## config.mk

```make
export PLATFORM = ihp-sg13g2
export DESIGN_NAME = uart_programmer
export DESIGN_NICKNAME = d
export VERILOG_FILES = /design/src/rtl/uart_programmer.sv
export SDC_FILE = /design/constraint.sdc
export NUM_CORES = 1
export LEC_CHECK = 0
export BUFFER_PORTS_ARGS = -buffer_cell sg13g2_buf_2
export CORE_MARGIN = 22
export CORE_UTILIZATION = 50
export CTS_CLUSTER_DIAMETER = 30
export DETAILED_ROUTE_END_ITERATION = 7
export PLACE_DENSITY = 0.68
export SYNTH_ARGS = -nofsm -noshare
export SYNTH_HDL_FRONTEND = slang
export SYNTH_SLANG_ARGS = --single-unit
```

## constraint.sdc

```tcl
create_clock -name clk_i -period 2 [get_ports clk_i]
set_input_delay 0.3 -clock clk_i [delete_from_list [all_inputs] [get_ports clk_i]]
set_output_delay 0.3 -clock clk_i [all_outputs]
set_load 0.03 [all_outputs]
```

## src/rtl/uart_programmer.sv

```systemverilog
// uart_programmer: receives a program image over UART and writes it
// word by word through a request/grant memory write port.
// The packet is a 4-byte little-endian word count LEN, then LEN*4 data bytes.
// Optional feature macro: UART_PROGRAMMER_CHECKSUM_EN adds a trailing XOR
// checksum byte. The image is accepted only if that byte matches.
module uart_programmer #(
    parameter int unsigned            CLK_FREQ_HZ = 50_000_000,
    parameter int unsigned            BAUD_RATE   = 115200,
    parameter int unsigned            ADDR_WIDTH  = 32,
    parameter logic [ADDR_WIDTH-1:0]  BASE_ADDR   = '0
) (
    input  logic                  clk_i,
    input  logic                  reset_ni,
    input  logic                  programmer_enable_i,
    input  logic                  programmer_rx,
    output logic                  mem_req_o,
    output logic [ADDR_WIDTH-1:0] mem_addr_o,
    output logic [31:0]           mem_wdata_o,
    input  logic                  mem_gnt_i,
    output logic                  busy_o,
    output logic                  done_o,
    output logic                  error_o
);

    localparam int unsigned     CLKS_PER_BIT = CLK_FREQ_HZ / BAUD_RATE;
    localparam int unsigned     CNT_W        = $clog2(CLKS_PER_BIT + 1);
    localparam logic [CNT_W-1:0] BIT_LAST    = CNT_W'(CLKS_PER_BIT - 1);
    localparam logic [CNT_W-1:0] HALF_LAST   = CNT_W'(CLKS_PER_BIT / 2 - 1);

    // ------------------------------------------------------------------
    // UART receiver
    // ------------------------------------------------------------------
    typedef enum logic [1:0] {
        RX_IDLE  = 2'd0,
        RX_START = 2'd1,
        RX_DATA  = 2'd2,
        RX_STOP  = 2'd3
    } rx_state_e;

    logic             rx_meta_q, rx_sync_q, rx_prev_q;
    rx_state_e        rx_state_q, rx_state_d;
    logic [CNT_W-1:0] rx_cnt_q, rx_cnt_d;
    logic [2:0]       rx_bit_q, rx_bit_d;
    logic [7:0]       rx_shift_q, rx_shift_d;
    logic             byte_valid_q, byte_valid_d;
    logic             frame_err_q, frame_err_d;

    // Two-flop synchronizer plus one delayed copy for falling-edge detection.
    // The line idles high, so all three reset to 1.
    always_ff @(posedge clk_i) begin
        if (!reset_ni) begin
            rx_meta_q <= 1'b1;
            rx_sync_q <= 1'b1;
            rx_prev_q <= 1'b1;
        end else begin
            rx_meta_q <= programmer_rx;
            rx_sync_q <= rx_meta_q;
            rx_prev_q <= rx_sync_q;
        end
    end

    // Receiver next state. The start bit is rechecked at mid-bit, then there
    // is one sample per bit period. Strobes fire on the stop-bit sample.
    always_comb begin
        rx_state_d   = rx_state_q;
        rx_cnt_d     = rx_cnt_q + 1'b1;
        rx_bit_d     = rx_bit_q;
        rx_shift_d   = rx_shift_q;
        byte_valid_d = 1'b0;
        frame_err_d  = 1'b0;
        case (rx_state_q)
            RX_IDLE: begin
                rx_cnt_d = '0;
                if (rx_prev_q && !rx_sync_q) begin
                    rx_state_d = RX_START;
                end
            end
            RX_START: begin
                if (rx_cnt_q == HALF_LAST) begin
                    rx_cnt_d   = '0;
                    rx_bit_d   = '0;
                    rx_state_d = rx_sync_q ? RX_IDLE : RX_DATA;
                end
            end
            RX_DATA: begin
                if (rx_cnt_q == BIT_LAST) begin
                    rx_cnt_d   = '0;
                    rx_shift_d = {rx_sync_q, rx_shift_q[7:1]};
                    rx_bit_d   = rx_bit_q + 3'd1;
                    if (rx_bit_q == 3'd7) begin
                        rx_state_d = RX_STOP;
                    end
                end
            end
            RX_STOP: begin
                if (rx_cnt_q == BIT_LAST) begin
                    rx_cnt_d     = '0;
                    rx_state_d   = RX_IDLE;
                    byte_valid_d = rx_sync_q;
                    frame_err_d  = !rx_sync_q;
                end
            end
            default: rx_state_d = RX_IDLE;
        endcase
    end

    // Receiver state register. Dropping the session enable discards any
    // partial byte.
    always_ff @(posedge clk_i) begin
        if (!reset_ni || !programmer_enable_i) begin
            rx_state_q   <= RX_IDLE;
            rx_cnt_q     <= '0;
            rx_bit_q     <= '0;
            rx_shift_q   <= '0;
            byte_valid_q <= 1'b0;
            frame_err_q  <= 1'b0;
        end else begin
            rx_state_q   <= rx_state_d;
            rx_cnt_q     <= rx_cnt_d;
            rx_bit_q     <= rx_bit_d;
            rx_shift_q   <= rx_shift_d;
            byte_valid_q <= byte_valid_d;
            frame_err_q  <= frame_err_d;
        end
    end

    // ------------------------------------------------------------------
    // Session FSM, word assembly and write port
    // ------------------------------------------------------------------
    typedef enum logic [2:0] {
        S_IDLE  = 3'd0,
        S_LEN   = 3'd1,
        S_DATA  = 3'd2,
`ifdef UART_PROGRAMMER_CHECKSUM_EN
        S_CSUM  = 3'd3,
`endif
        S_DONE  = 3'd4,
        S_ERROR = 3'd5
    } state_e;

`ifdef UART_PROGRAMMER_CHECKSUM_EN
    localparam state_e S_AFTER_DATA = S_CSUM;
`else
    localparam state_e S_AFTER_DATA = S_DONE;
`endif

    state_e                state_q, state_d;
    logic [31:0]           len_q, len_d;
    logic [1:0]            byte_cnt_q, byte_cnt_d;
    logic [31:0]           asm_q, asm_d;
    logic [31:0]           asm_cnt_q, asm_cnt_d;
    logic [31:0]           wr_cnt_q, wr_cnt_d;
    logic                  req_q, req_d;
    logic [ADDR_WIDTH-1:0] addr_q, addr_d;
    logic [31:0]           wdata_q, wdata_d;
    logic [31:0]           full_len;
    logic                  xfer;
    logic                  in_session;
`ifdef UART_PROGRAMMER_CHECKSUM_EN
    logic [7:0]            csum_q, csum_d;
    logic [7:0]            csum_byte_q, csum_byte_d;
    logic                  csum_seen_q, csum_seen_d;
`endif

    assign xfer = req_q && mem_gnt_i;
`ifdef UART_PROGRAMMER_CHECKSUM_EN
    assign in_session = (state_q == S_LEN) || (state_q == S_DATA) || (state_q == S_CSUM);
`else
    assign in_session = (state_q == S_LEN) || (state_q == S_DATA);
`endif
    assign full_len = {rx_shift_q, len_q[23:0]};

    // Session next state: length capture, word assembly into the holding
    // register, grant counting, overrun/framing/checksum checks.
    always_comb begin
        state_d    = state_q;
        len_d      = len_q;
        byte_cnt_d = byte_cnt_q;
        asm_d      = asm_q;
        asm_cnt_d  = asm_cnt_q;
        wr_cnt_d   = wr_cnt_q;
        req_d      = req_q;
        addr_d     = addr_q;
        wdata_d    = wdata_q;
`ifdef UART_PROGRAMMER_CHECKSUM_EN
        csum_d      = csum_q;
        csum_byte_d = csum_byte_q;
        csum_seen_d = csum_seen_q;
`endif
        case (state_q)
            S_IDLE: state_d = S_LEN;
            S_LEN: begin
                if (byte_valid_q) begin
                    len_d[{byte_cnt_q, 3'b000} +: 8] = rx_shift_q;
                    byte_cnt_d = byte_cnt_q + 2'd1;
`ifdef UART_PROGRAMMER_CHECKSUM_EN
                    csum_d = csum_q ^ rx_shift_q;
`endif
                    if (byte_cnt_q == 2'd3) begin
                        state_d = (full_len == 32'd0) ? S_AFTER_DATA : S_DATA;
                    end
                end
            end
            S_DATA: begin
                if (xfer) begin
                    req_d    = 1'b0;
                    wr_cnt_d = wr_cnt_q + 32'd1;
                    if (wr_cnt_q == len_q - 32'd1) begin
                        state_d = S_AFTER_DATA;
                    end
                end
                if (byte_valid_q) begin
                    if (asm_cnt_q != len_q) begin
                        asm_d[{byte_cnt_q, 3'b000} +: 8] = rx_shift_q;
                        byte_cnt_d = byte_cnt_q + 2'd1;
`ifdef UART_PROGRAMMER_CHECKSUM_EN
                        csum_d = csum_q ^ rx_shift_q;
`endif
                        if (byte_cnt_q == 2'd3) begin
                            if (req_q && !mem_gnt_i) begin
                                // Previous word still waiting: overrun.
                                state_d = S_ERROR;
                                req_d   = 1'b0;
                            end else begin
                                req_d     = 1'b1;
                                wdata_d   = {rx_shift_q, asm_q[23:0]};
                                addr_d    = BASE_ADDR + ADDR_WIDTH'({asm_cnt_q, 2'b00});
                                asm_cnt_d = asm_cnt_q + 32'd1;
                            end
                        end
                    end
`ifdef UART_PROGRAMMER_CHECKSUM_EN
                    else if (!csum_seen_q) begin
                        // Checksum arrived before the last grant; keep it.
                        csum_seen_d = 1'b1;
                        csum_byte_d = rx_shift_q;
                    end
`endif
                end
            end
`ifdef UART_PROGRAMMER_CHECKSUM_EN
            S_CSUM: begin
                if (csum_seen_q) begin
                    state_d = (csum_byte_q == csum_q) ? S_DONE : S_ERROR;
                end else if (byte_valid_q) begin
                    state_d = (rx_shift_q == csum_q) ? S_DONE : S_ERROR;
                end
            end
`endif
            S_ERROR: req_d = 1'b0;
            default: ;
        endcase
        if (frame_err_q && in_session) begin
            state_d = S_ERROR;
            req_d   = 1'b0;
        end
    end

    // Session state register. The enable strap acts as a second
    // synchronous clear.
    always_ff @(posedge clk_i) begin
        if (!reset_ni || !programmer_enable_i) begin
            state_q    <= S_IDLE;
            len_q      <= '0;
            byte_cnt_q <= '0;
            asm_q      <= '0;
            asm_cnt_q  <= '0;
            wr_cnt_q   <= '0;
            req_q      <= 1'b0;
            addr_q     <= BASE_ADDR;
            wdata_q    <= '0;
`ifdef UART_PROGRAMMER_CHECKSUM_EN
            csum_q      <= '0;
            csum_byte_q <= '0;
            csum_seen_q <= 1'b0;
`endif
        end else begin
            state_q    <= state_d;
            len_q      <= len_d;
            byte_cnt_q <= byte_cnt_d;
            asm_q      <= asm_d;
            asm_cnt_q  <= asm_cnt_d;
            wr_cnt_q   <= wr_cnt_d;
            req_q      <= req_d;
            addr_q     <= addr_d;
            wdata_q    <= wdata_d;
`ifdef UART_PROGRAMMER_CHECKSUM_EN
            csum_q      <= csum_d;
            csum_byte_q <= csum_byte_d;
            csum_seen_q <= csum_seen_d;
`endif
        end
    end

    assign mem_req_o   = req_q;
    assign mem_addr_o  = addr_q;
    assign mem_wdata_o = wdata_q;
    assign busy_o      = in_session;
    assign done_o      = (state_q == S_DONE);
    assign error_o     = (state_q == S_ERROR);

endmodule

```

# ---- After elaboration in Yosys (flattened, before gate mapping)
# Index checks and enable logic that the tools add are counted.
# Widths: inputs -> output; s select.
dict set report word_totals {
  reg_bits 223
  input_bits 5
  output_inout_bits 68
  word_cells 122
}
dict set report classes {
  add_sub_neg 7
  eq_ne 24
  shift 2
  muxes 36
  bitwise 3
  reduce_logical 31
}
# operator count
set op_table {}
lappend op_table {{$add 32x1->32 const B} 2}
lappend op_table {{$bwmux 32} 2}
lappend op_table {{$mux 3} 12}
lappend op_table {{$eq 32x32->1} 1}
lappend op_table {{$logic_not 32->1} 1}
lappend op_table {{$ne 32x32->1} 1}
lappend op_table {{$shift 8x7->32 const A} 1}
lappend op_table {{$shiftx 8x7->32} 1}
lappend op_table {{$sub 32x1->32 const B} 1}
lappend op_table {{$pmux 9 s3} 1}
lappend op_table {{$mux 2} 9}
lappend op_table {{$mux 9} 2}
lappend op_table {{$ne 2x2->1 const B} 7}
lappend op_table {{$reduce_and 3->1} 4}
lappend op_table {{$reduce_and 5->1} 2}
lappend op_table {{$add 9x1->9 const B} 1}
lappend op_table {{$eq 3x3->1 const B} 3}
lappend op_table {{$eq 9x8->1 const B} 1}
lappend op_table {{$eq 9x9->1 const B} 1}
lappend op_table {{$pmux 3 s3} 1}
lappend op_table {{$pmux 2 s4} 1}
lappend op_table {{$neg 5->7} 1}
lappend op_table {{$eq 2x2->1 const B} 3}
lappend op_table {{$pmux 3 s2} 1}
lappend op_table {{24 further kinds} 43}

# ---- Logic depth before layout (Yosys ltp)
# Gate-level depths: netlist of run 1.
dict set report depth {
  depth_word 10
  mapped_depth 10
  depth_no_buf 7
}

# ---- Least setup slack after synthesis of run 1
# Ideal clock, no wire load.
dict set report synth_path {
  path_type {reg-to-reg}
  start {reg len_q[0]}
  end {reg state_q[2]}
  setup_ns 0.129
  arrival_time_ns 1.556
  required_time_ns 1.871
  setup_slack_ns 0.315
  stages_incl_launch_ff 10
  n_path_buf 2
  synth_period_minus_slack_ns 1.685
  path_cell_list {dfrbpq_1 -> buf_8 -> nor4_2 -> nand4_1 -> buf_4 -> nor4_2 -> a21oi_2 -> nor4_2 -> nand4_1 -> o21ai_1}
}
dict set report synth_between {
  elab_chain_len 10
  word_cells_on_any_way 15
  cone_classes {1 x add/sub; 2 x eq/ne; 11 x mux; 1 x reduce/logical}
}
# element line
set synth_rtl {}
lappend synth_rtl {{from (decl)} 148} ;# logic [31:0] len_q, len_d;
lappend synth_rtl {{from (signal assigned)} 279} ;# len_q <= len_d;
lappend synth_rtl {{$sub 32x1->32} 208} ;# if (wr_cnt_q == len_q - 32'd1) begin
lappend synth_rtl {{$eq 32x32->1} 208}
lappend synth_rtl {{$mux 3} 208}
lappend synth_rtl {{$mux 3} 205} ;# if (xfer) begin
lappend synth_rtl {{$mux 3} 220} ;# if (req_q && !mem_gnt_i) begin
lappend synth_rtl {{$mux 3} 219} ;# if (byte_cnt_q == 2'd3) begin
lappend synth_rtl {{$mux 3} 213} ;# if (asm_cnt_q != len_q) begin
lappend synth_rtl {{$mux 3} 212} ;# if (byte_valid_q) begin
lappend synth_rtl {{$pmux 3 s3 (*)} 190} ;# case (state_q)
lappend synth_rtl {{$mux 3 (*)} 253} ;# if (frame_err_q && in_session) begin
lappend synth_rtl {{to (signal assigned)} 278} ;# state_q <= state_d;
lappend synth_rtl {{to (decl)} 147} ;# state_e state_q, state_d;
# Every way passes the cells marked *; elsewhere a longest branch is shown, timed or not. The select of a mux whose other input is x is not followed.
# A chain may end at the register's enable or synchronous reset.

# ---- Worst setup path after layout of run 1
dict set report layout_path {
  start {reg len_q[9]}
  end {reg state_q[2]}
}
# The elaborated chain is that of the path after synthesis.

==> results_tabular.tex, run 1 <==
\begin{tabular}{lr}
\hline
Metric & Value \\
\hline
\multicolumn{2}{l}{\textbf{Yosys}} \\
Yosys top cell by area & sg13g2\_dfrbpq\_1 \\
Main flop type after synthesis & sg13g2\_dfrbpq\_1 \\
Seq/Total Area, Yosys & 0.5020 \\
Library cells used by synthesis & 34 \\
Area of the mapped netlist & 20980 µm² \\
Most area-consuming cells after synthesis & sg13g2\_dfrbpq\_1 (50\%), sg13g2\_nand2\_1 (8.1\%), sg13g2\_xnor2\_1 (5.6\%) \\
Area share of the leading cell type in the synthesized netlist & 0.5020 \\
Yosys synthesis warning count & 1 \\
Mapped Cells & 1310 \\
Mean cell area of the mapped netlist & 16.02 µm² \\
Flop and latch count out of synthesis & 215 \\
\multicolumn{2}{l}{\textbf{Timing}} \\
Post-layout worst setup margin & 0.1804 ns \\
Slew at the pin closest to its max-slew limit & 0.3252 ns \\
Number of max-fanout violations in the final report & 1 \\
Minimum clock period & 1.820 ns \\
Worst slew margin relative to its limit & 0.8703 \\
Share of the clock period used by the worst path after layout & 0.9098 \\
Final hold violation count & 0 \\
Highest achievable clock rate & 0.5496 GHz \\
Setup Total Neg Slack & 0 ns \\
Clock Skews & 0.008301 ns \\
Setup repair after global routing missed its margin & no \\
Pins over their slew limit & 0 \\
Final-report setup violation count & 0 \\
\multicolumn{2}{l}{\textbf{Drt}} \\
Avg WL per Cell & 23.07 µm \\
Total length of routed Metal3 wires & 16800 µm \\
Metal4 wire length & 1079 µm \\
Post-detailed-route via-to-cell ratio & 5.480 \\
Number of design rule violations left after detail routing & 0 \\
Post-route antenna net violation count & 0 \\
Number of vias after detailed routing & 9349 \\
First-iteration detailed-routing DRC count & 456 \\
Final routed wirelength across all metal layers & 39360 µm \\
First-pass iteration count of the detailed router & 4 \\
Routed length on Metal2 & 21450 µm \\
Highest layer used for signal routing & Metal5 \\
\multicolumn{2}{l}{\textbf{Layout}} \\
Signed area change from the synthesized netlist to the final layout & 29.64\% \\
Diodes inserted & 0 \\
Multi-input gate area in the final layout & 9252 µm² \\
Reg area & 10530 µm² \\
Proportion of layout cells with a drive suffix above 1 & 0.1166 \\
Fillers & 2049 \\
Number of nets at the end of the flow & 1672 \\
\multicolumn{2}{l}{\textbf{Clocking}} \\
Post-cts repair resize count & 0 \\
H-tree lvl count & 4 \\
Clock sink total & 215 \\
Clock Latency Late Sink & 0.39 ns \\
Hold Buf Count CTS & 0 \\
Clock input transition at the sequential cells of the worst setup and hold paths & 0.02 ns \\
Number of buffers created by CTS & 77 \\
Max Buffers Root-to-Sink & 3 \\
CTS Root Buffer Type & sg13g2\_buf\_8 \\
Clock tree from TritonCTS & built \\
Post-CTS setup buffers & 0 \\
\multicolumn{2}{l}{\textbf{Pwr}} \\
Cell leakage power & 1096 nW \\
Power density relative to cell area & 519.3 nW/µm² \\
VDD IR max & 0.01955 V \\
\multicolumn{2}{l}{\textbf{GRT}} \\
GRT overflow & 0 \\
Global-route wire length before repair & 62420 µm \\
Overall global routing resource usage & 0.08526 \\
Initial antenna violation count & 0 \\
Via count of the first global-routing pass & 9466 \\
Largest net degree at the start of global routing & 17 \\
\multicolumn{2}{l}{\textbf{Placed design}} \\
Pre-CTS setup slack & 0.1329 ns \\
Dpl hpwl & 30480 µm \\
Number of buffers added on ports & 70 \\
Global placer's final weighted congestion & 0.4897 \\
\multicolumn{2}{l}{\textbf{Floorplanning}} \\
Initial core utilization & 0.5027 \\
Io pins & 73 \\
Floorplan die area & 61920 µm² \\
Y dimension of the die & 248.8 µm \\
Die X-Extent & 248.8 µm \\
Tap cell instance count & 0 \\
Total core area & 41740 µm² \\
Number of standard-cell rows in the floorplan & 54 \\
\multicolumn{2}{l}{\textbf{Critical path}} \\
Data required time of the worst path & 2.24 ns \\
Startpoint of the worst register-to-register path & len\_q[9] \\
Critical R2R Capture & state\_q[2] \\
Number of cells on the worst reg-to-reg path & 10 \\
CP startpoint & len\_q[9] \\
Arrival time at the worst endpoint & 2.06 ns \\
Startpoint type of the worst setup path & register \\
Register-to-Register Setup Slack & 0.18 ns \\
Max stage delay cell, worst path & sg13g2\_dfrbpq\_1 \\
Cells traversed along the worst timing path & nor3\_1 -> nand4\_1 -> buf\_1 -> buf\_2 -> buf\_1 -> nor3\_1 -> o21ai\_1 -> a221oi\_1 -> nand4\_1 -> o21ai\_1 \\
Maximum cell stage delay along the critical path & 0.24 ns \\
Endpoint kind of the worst setup timing path & register \\
Setup Crit Path Kind & reg -> reg \\
Critical path capture point & state\_q[2] \\
Crit-path max FO & 8 \\
\multicolumn{2}{l}{\textbf{Status}} \\
Violated checks & max-fanout violations \\
Result of the run & finished, violations left \\
\multicolumn{2}{l}{\textbf{Flow run}} \\
Number of maximum-capacitance violations & 0 \\
\multicolumn{2}{l}{\textbf{Hold path}} \\
Hold WC Path Type & in -> reg \\
\hline
\end{tabular}
-- per-layer routing --
layer,up-vias,global-route usage
Metal1,5041,-
Metal2,4145,0.2189
Metal3,159,0.1310
Metal4,4,0.0008514
Metal5,-,0
-- kinds of logic after synthesis --
family | count (synthesis) | share of synthesized area
xor+xnor | 129 | 0.08925
simple gates | 618 | 0.2534
mux | 34 | 0.02940
buf+inv | 160 | 0.05630
flops | 215 | 0.5020
compound gates | 152 | 0.06892
other cells | 2 | 0.0006919
-- Yosys cell counts, types with 13 or more instances --
library cell	count
sg13g2_a21oi_1	116
sg13g2_and2_1	60
sg13g2_buf_1	114
sg13g2_buf_2	16
sg13g2_dfrbpq_1	215
sg13g2_inv_1	27
sg13g2_mux2_1	34
sg13g2_nand2_1	233
sg13g2_nand2b_1	23
sg13g2_nand3_1	48
sg13g2_nand4_1	40
sg13g2_nor2_1	109
sg13g2_nor2b_1	13
sg13g2_nor3_1	23
sg13g2_nor4_1	24
sg13g2_o21ai_1	21
sg13g2_xnor2_1	81
sg13g2_xor2_1	48
-- report_power, final --
| group | internal (mW) | switching, mW | total (mW) |
|---|---|---|---|
| sequential | 5.83 | 0.00250 | 5.83 |
| clock | 6.14 | 2.03 | 8.17 |
| combinational | 0.0180 | 0.101 | 0.119 |
| total | 12.0 | 2.13 | 14.1 |
-- flip-flops by register name (all words and copies together) (netlist names), 3 cells and up --
name	count
rx_shift_q	8
rx_cnt_q	9
asm_q	24
mem_wdata_o	32
len_q	32
rx_bit_q	3
asm_cnt_q	32
wr_cnt_q	32
state_q	3
mem_addr_o	30
-- cells in the final DEF (no fill, tap or decap), drive strengths merged --
cell type / n
buf: 284
nand2: 233
dfrbpq: 215
tiehi: 215
a21oi: 117
nor2: 110
xnor2: 81
and2: 60
inv: 57
xor2: 48
nand3: 48
nand4: 40
mux2: 34
nor4: 29
nand2b: 23
nor3: 23
o21ai: 21
nor2b: 13
nand3b: 10
and4: 9
a221oi: 8
and3: 7
or3: 6
a21o: 4
or2: 4
or4: 3
a22oi: 2
tielo: 2
-- cell type report --
class	count	share of cell area
clock inverter	30	0.007405
inverter	27	0.005404
clock buffer	88	0.1404
sequential	215	0.3873
multi-input combinational	933	0.3402
tie	217	0.05791
timing repair buffer	196	0.06151
-- through the flow --
step	area, µm²	hold slack (ns)	total power, mW	utilization	instances
after global placement	23170	0.2611	5.985	0.5552	1588
after CTS	27190	0.05340	14.17	0.6515	1706
after global routing	27200	0.04786	14.41	0.6516	1706
after detailed placement	23170	0.2620	5.986	0.5552	1588
final	27200	0.07946	14.12	0.6516	1706
after floorplan	22540	0.2517	5.957	-	1525
-- critical path, delay by kind of cell, from the launching register on --
| family | cells | cell delay, ns |
|---|---|---|
| flops | 1 | 0.24 |
| buf+inv | 3 | 0.44 |
| compound gates | 3 | 0.41 |
| simple gates | 4 | 0.59 |
-- worst min path at each step --
stage	startpoint	slack, ns	depth (start not counted)	to
2_1_floorplan	rx_meta_q	0.25	1	rx_sync_q
3_3_place_gp	rx_meta_q	0.26	1	rx_sync_q
3_5_place_dp	rx_meta_q	0.26	1	rx_sync_q
4_1_cts	programmer_rx	0.05	2	rx_meta_q
5_1_grt	programmer_rx	0.05	2	rx_meta_q
6_report	programmer_rx	0.08	2	rx_meta_q
No activity file was read; power rests on OpenSTA's default activity.
==> run 2: changes to the inputs <==
--- a/config.mk
+++ b/config.mk
@@ -8,6 +8,7 @@
 export BUFFER_PORTS_ARGS = -buffer_cell sg13g2_buf_2
 export CORE_MARGIN = 22
 export CORE_UTILIZATION = 50
+export CTS_BUF_LIST = sg13g2_buf_4 sg13g2_buf_8
 export CTS_CLUSTER_DIAMETER = 30
 export DETAILED_ROUTE_END_ITERATION = 7
 export PLACE_DENSITY = 0.68
==> results_tabular.tex, run 2 (synthesis results as in run 1) <==
\begin{tabular}{lr}
\hline
Metric & Value \\
\hline
\multicolumn{2}{l}{\textbf{Drt}} \\
Final routed wirelength across all metal layers & 38990 µm \\
Number of design rule violations left after detail routing & 0 \\
Post-route antenna net violation count & 0 \\
First-iteration detailed-routing DRC count & 490 \\
First-pass iteration count of the detailed router & 4 \\
Post-detailed-route via-to-cell ratio & 5.448 \\
Avg WL per Cell & 22.85 µm \\
Number of vias after detailed routing & 9295 \\
\multicolumn{2}{l}{\textbf{Critical path}} \\
CP startpoint & len\_q[9] \\
Startpoint type of the worst setup path & register \\
Setup Crit Path Kind & reg -> reg \\
Cells traversed along the worst timing path & nor3\_1 -> nand4\_1 -> buf\_1 -> buf\_2 -> buf\_1 -> nor3\_1 -> o21ai\_1 -> a221oi\_1 -> nand4\_1 -> o21ai\_1 \\
Maximum cell stage delay along the critical path & 0.24 ns \\
Max stage delay cell, worst path & sg13g2\_dfrbpq\_1 \\
Data required time of the worst path & 2.18 ns \\
Arrival time at the worst endpoint & 2.00 ns \\
Combined buffer and inverter count along the critical path & 3 \\
Crit-path leading delay family & simple AND/OR/NAND/NOR gates \\
Endpoint kind of the worst setup timing path & register \\
Crit-path max FO & 8 \\
Startpoint of the worst register-to-register path & len\_q[9] \\
\multicolumn{2}{l}{\textbf{Timing}} \\
Slew at the pin closest to its max-slew limit & 0.2908 ns \\
Minimum clock period & 1.818 ns \\
Setup Total Neg Slack & 0 ns \\
Setup repair after global routing missed its margin & no \\
Clock Skews & 0.01092 ns \\
Final-report setup violation count & 0 \\
Number of max-fanout violations in the final report & 1 \\
Pins over their slew limit & 0 \\
Final hold violation count & 0 \\
Worst slew margin relative to its limit & 0.8840 \\
Highest achievable clock rate & 0.5500 GHz \\
Share of the clock period used by the worst path after layout & 0.9092 \\
Post-layout worst setup margin & 0.1817 ns \\
Worst hold slack across all endpoints & 0.1435 ns \\
\multicolumn{2}{l}{\textbf{Clocking}} \\
Clock input transition at the sequential cells of the worst setup and hold paths & 0.02 ns \\
Max Buffers Root-to-Sink & 3 \\
Number of buffers created by CTS & 77 \\
Clock Latency Late Sink & 0.32 ns \\
CTS Root Buffer Type & sg13g2\_buf\_8 \\
H-tree lvl count & 4 \\
Clock sink total & 215 \\
Clock tree from TritonCTS & built \\
Hold Buf Count CTS & 0 \\
\multicolumn{2}{l}{\textbf{Pwr}} \\
Cell internal pwr & 9.118 mW \\
Power density relative to cell area & 422.8 nW/µm² \\
Cell leakage power & 1143 nW \\
Part of the power in registers & 0.541 \\
Switching part of the total & 0.1529 \\
Clk network pwr share & 0.448 \\
Switching component of the power & 1.646 mW \\
Share of total power in combinational logic & 0.011 \\
VDD IR max & 0.006994 V \\
\multicolumn{2}{l}{\textbf{Floorplanning}} \\
Floorplan die area & 61920 µm² \\
Die X-Extent & 248.8 µm \\
Tap cell instance count & 0 \\
Io pins & 73 \\
Y dimension of the die & 248.8 µm \\
Total core area & 41740 µm² \\
Initial core utilization & 0.5027 \\
Number of standard-cell rows in the floorplan & 54 \\
\multicolumn{2}{l}{\textbf{Layout}} \\
Proportion of layout cells with a drive suffix above 1 & 0.1166 \\
Signed area change from the synthesized netlist to the final layout & 21.38\% \\
Number of nets at the end of the flow & 1672 \\
Commonest cells after routing, fill and taps aside & sg13g2\_nand2\_1 (233), sg13g2\_dfrbpq\_1 (215), sg13g2\_tiehi (215) \\
Most common library cell in the layout ignoring fill and taps & sg13g2\_nand2\_1 \\
Multi-input gate area in the final layout & 9263 µm² \\
Final standard cell count with taps included and fillers excluded & 1706 \\
Diodes inserted & 0 \\
Reg area & 10530 µm² \\
Fillers & 2211 \\
\multicolumn{2}{l}{\textbf{GRT}} \\
Initial antenna violation count & 0 \\
Via count of the first global-routing pass & 9436 \\
Largest net degree at the start of global routing & 17 \\
Global-route wire length before repair & 61760 µm \\
GRT overflow & 0 \\
Overall global routing resource usage & 0.08441 \\
\multicolumn{2}{l}{\textbf{Placed design}} \\
Number of buffers added on ports & 70 \\
Pre-CTS setup slack & 0.1329 ns \\
Global placer's final weighted congestion & 0.4897 \\
Number of instances in the placed design & 1588 \\
Dpl hpwl & 30480 µm \\
\multicolumn{2}{l}{\textbf{Hold path}} \\
Worst hold path startpoint & programmer\_rx \\
Hold WC Path Type & in -> reg \\
\multicolumn{2}{l}{\textbf{Flow run}} \\
Number of maximum-capacitance violations & 0 \\
\multicolumn{2}{l}{\textbf{Status}} \\
Violated checks & max-fanout violations \\
Result of the run & finished, violations left \\
\hline
\end{tabular}
[run 2: changes by cell type in the layout (fill, tap and decap cells not counted)]
| cell | change |
|---|---|
| sg13g2_buf_8 | +80 |
| sg13g2_buf_1 | +1 |
| sg13g2_nor4_1 | -1 |
| sg13g2_buf_16 | -80 |
| sg13g2_nor4_2 | +1 |
| sg13g2_buf_2 | -1 |
[run 2: per-stage QoR]
step,utilization,instance area [µm²],power [mW]
2_1_floorplan,-,22540,5.957
3_3_place_gp,0.5552,23170,5.985
3_5_place_dp,0.5552,23170,5.986
4_1_cts,0.6098,25450,10.81
5_1_grt,0.6101,25470,11.04
6_report,0.6101,25470,10.77
[run 2: area by class of cell]
class | instances | area share
clock inverter | 30 | 0.007909
multi-input combinational | 933 | 0.3637
timing repair buffer | 196 | 0.06562
clock buffer | 88 | 0.08151
sequential | 215 | 0.4136
inverter | 27 | 0.005771
tie | 217 | 0.06185
[run 2: power by group through the flow]
stage / clock (mW) / combinational (mW) / sequential, mW
floorplan: 0 / 0.0851 / 5.87
global route: 5.08 / 0.140 / 5.82
finish: 4.82 / 0.119 / 5.83
detailed placement: 0 / 0.113 / 5.87
global placement: 0 / 0.111 / 5.87
CTS: 4.87 / 0.113 / 5.83
[run 2: timing repair]
| item | in CTS | in global routing |
|---|---|---|
| gates resized for setup | 0 | 3 |
| endpoints found under the setup margin | 0 | 10 |
| setup buffers | 0 | 0 |
[run 2: layer usage]
layer / global-route usage / up-vias / part of all wire / wire length (µm)
Metal1: - / 5032 / - / -
Metal3: 0.1314 / 135 / 0.43 / 16830
Metal2: 0.2140 / 4124 / 0.54 / 21170
Metal4: 0.001419 / 4 / 0.025 / 969
Metal5: 0 / - / 0.00038 / 15
[run 2: worst paths after layout]
path / end / slack, ns / cells past startpoint
worst max-delay path: state_q[2] / 0.18 / 10
worst min-delay path: rx_meta_q / 0.14 / 2
worst max register to register: state_q[2] / 0.18 / 10
worst min register to register: rx_sync_q / 0.27 / 1
==> run 3: changes to the inputs <==
--- a/config.mk
+++ b/config.mk
@@ -11,7 +11,8 @@
 export CTS_BUF_LIST = sg13g2_buf_4 sg13g2_buf_8
 export CTS_CLUSTER_DIAMETER = 30
 export DETAILED_ROUTE_END_ITERATION = 7
-export PLACE_DENSITY = 0.68
+export MAX_ROUTING_LAYER = Metal4
+export PLACE_DENSITY = 0.67
 export SYNTH_ARGS = -nofsm -noshare
 export SYNTH_HDL_FRONTEND = slang
 export SYNTH_SLANG_ARGS = --single-unit
==> results_tabular.tex, run 3 (synthesis results as in run 1) <==
\begin{tabular}{lr}
\hline
Metric & Value \\
\hline
\multicolumn{2}{l}{\textbf{Status}} \\
Result of the run & finished, violations left \\
Violated checks & max-fanout violations \\
\multicolumn{2}{l}{\textbf{GRT}} \\
Initial antenna violation count & 0 \\
Overall global routing resource usage & 0.1233 \\
GRT overflow & 0 \\
Largest net degree at the start of global routing & 17 \\
Via count of the first global-routing pass & 9606 \\
Global-route wire length before repair & 64300 µm \\
\multicolumn{2}{l}{\textbf{Timing}} \\
Worst slew margin relative to its limit & 0.7230 \\
Setup repair after global routing missed its margin & no \\
Number of max-fanout violations in the final report & 1 \\
Final hold violation count & 0 \\
Final-report setup violation count & 0 \\
Pins over their slew limit & 0 \\
Share of the clock period used by the worst path after layout & 0.9335 \\
Slew at the pin closest to its max-slew limit & 0.6947 ns \\
Setup Total Neg Slack & 0 ns \\
Highest achievable clock rate & 0.5356 GHz \\
Clock Skews & 0.01047 ns \\
Minimum clock period & 1.867 ns \\
\multicolumn{2}{l}{\textbf{Floorplanning}} \\
Number of standard-cell rows in the floorplan & 54 \\
Tap cell instance count & 0 \\
Die X-Extent & 248.8 µm \\
Y dimension of the die & 248.8 µm \\
Total core area & 41740 µm² \\
Initial core utilization & 0.5027 \\
Io pins & 73 \\
Floorplan die area & 61920 µm² \\
\multicolumn{2}{l}{\textbf{Layout}} \\
Commonest cells after routing, fill and taps aside & sg13g2\_nand2\_1 (232), sg13g2\_dfrbpq\_1 (215), sg13g2\_tiehi (215) \\
Diodes inserted & 0 \\
Number of nets at the end of the flow & 1665 \\
Proportion of layout cells with a drive suffix above 1 & 0.1164 \\
Most common library cell in the layout ignoring fill and taps & sg13g2\_nand2\_1 \\
Signed area change from the synthesized netlist to the final layout & 21.27\% \\
\multicolumn{2}{l}{\textbf{Drt}} \\
First-iteration detailed-routing DRC count & 473 \\
Avg WL per Cell & 24.19 µm \\
Number of vias after detailed routing & 9495 \\
Number of design rule violations left after detail routing & 0 \\
First-pass iteration count of the detailed router & 5 \\
Post-route antenna net violation count & 0 \\
Final routed wirelength across all metal layers & 41150 µm \\
Post-detailed-route via-to-cell ratio & 5.582 \\
\multicolumn{2}{l}{\textbf{Critical path}} \\
Setup Crit Path Kind & reg -> reg \\
Crit-path max FO & 8 \\
Endpoint kind of the worst setup timing path & register \\
Data required time of the worst path & 2.20 ns \\
Startpoint type of the worst setup path & register \\
Arrival time at the worst endpoint & 2.07 ns \\
\multicolumn{2}{l}{\textbf{Pwr}} \\
VDD IR max & 0.008336 V \\
Cell leakage power & 1142 nW \\
Power density relative to cell area & 425.3 nW/µm² \\
Power, Total & 10.82 mW \\
\multicolumn{2}{l}{\textbf{Clocking}} \\
Post-CTS setup buffers & 0 \\
CTS Root Buffer Type & sg13g2\_buf\_8 \\
Clock input transition at the sequential cells of the worst setup and hold paths & 0.03 ns \\
Post-cts repair resize count & 0 \\
Max Buffers Root-to-Sink & 3 \\
Clock tree from TritonCTS & built \\
Hold Buf Count CTS & 0 \\
Clock Latency Late Sink & 0.32 ns \\
Number of buffers created by CTS & 75 \\
Clock sink total & 215 \\
H-tree lvl count & 4 \\
\multicolumn{2}{l}{\textbf{Placed design}} \\
Global placer's final weighted congestion & 0.6189 \\
Number of buffers added on ports & 70 \\
Dpl hpwl & 31940 µm \\
\multicolumn{2}{l}{\textbf{Flow run}} \\
Number of maximum-capacitance violations & 0 \\
\multicolumn{2}{l}{\textbf{Hold path}} \\
Hold WC Path Type & in -> reg \\
\hline
\end{tabular}
## run 3: path summary, 6_finish.rpt
kind	start	end	slack, ns	depth (start not counted)
setup / recovery	asm_cnt_q[0]	asm_q[15]	0.13	8
setup reg to reg	asm_cnt_q[0]	asm_q[15]	0.13	8
hold / removal	programmer_rx	rx_meta_q	0.14	2
hold reg to reg	rx_meta_q	rx_sync_q	0.26	1
## run 3: final cells by class
class                           instances  area [µm²]
Multi-Input combinational cell        933        9277
Sequential cell                       215       10530
Inverter                               27       147.0
Tie cell                              217        1575
Clock buffer                           89        2099
Clock inverter                         29       192.3
Timing Repair Buffer                  191        1618
Fill cell                            2229       16300
## run 3: metal layers
layer   vias to the layer above  wire, µm  GRT usage
Metal4                        0      1698  0.0009223
Metal1                     5026         -          -
Metal2                     4253     22080     0.2326
Metal3                      216     17370     0.1334
Metal5                        -         0          -
## run 3: per-stage QoR
| step | hold slack [ns] | util | area, µm² | setup slack, ns | instances |
|---|---|---|---|---|---|
| 2_1_floorplan | 0.2517 | - | 22540 | 0.3148 | 1525 |
| 3_3_place_gp | 0.2546 | 0.5540 | 23120 | 0.07409 | 1583 |
| 3_5_place_dp | 0.2601 | 0.5540 | 23120 | 0.08680 | 1583 |
| 4_1_cts | 0.1119 | 0.6089 | 25420 | 0.07093 | 1701 |
| 5_1_grt | 0.1063 | 0.6095 | 25440 | 0.004044 | 1701 |
| 6_report | 0.1399 | 0.6095 | 25440 | 0.1330 | 1701 |
## run 3: worst max-delay path, cell delays in order (launching register included)
cell	delay [ns]
sg13g2_dfrbpq_1	0.27
sg13g2_xnor2_1	0.19
sg13g2_nand4_1	0.09
sg13g2_nor4_2	0.05
sg13g2_buf_1	0.10
sg13g2_nand2_1	0.10
sg13g2_nand4_1	0.59
sg13g2_mux2_1	0.25
sg13g2_and2_1	0.09
## run 3: power breakdown
group	switching [mW]	internal, mW
sequential	0.00236	5.82
combinational	0.103	0.0191
clock	1.56	3.31
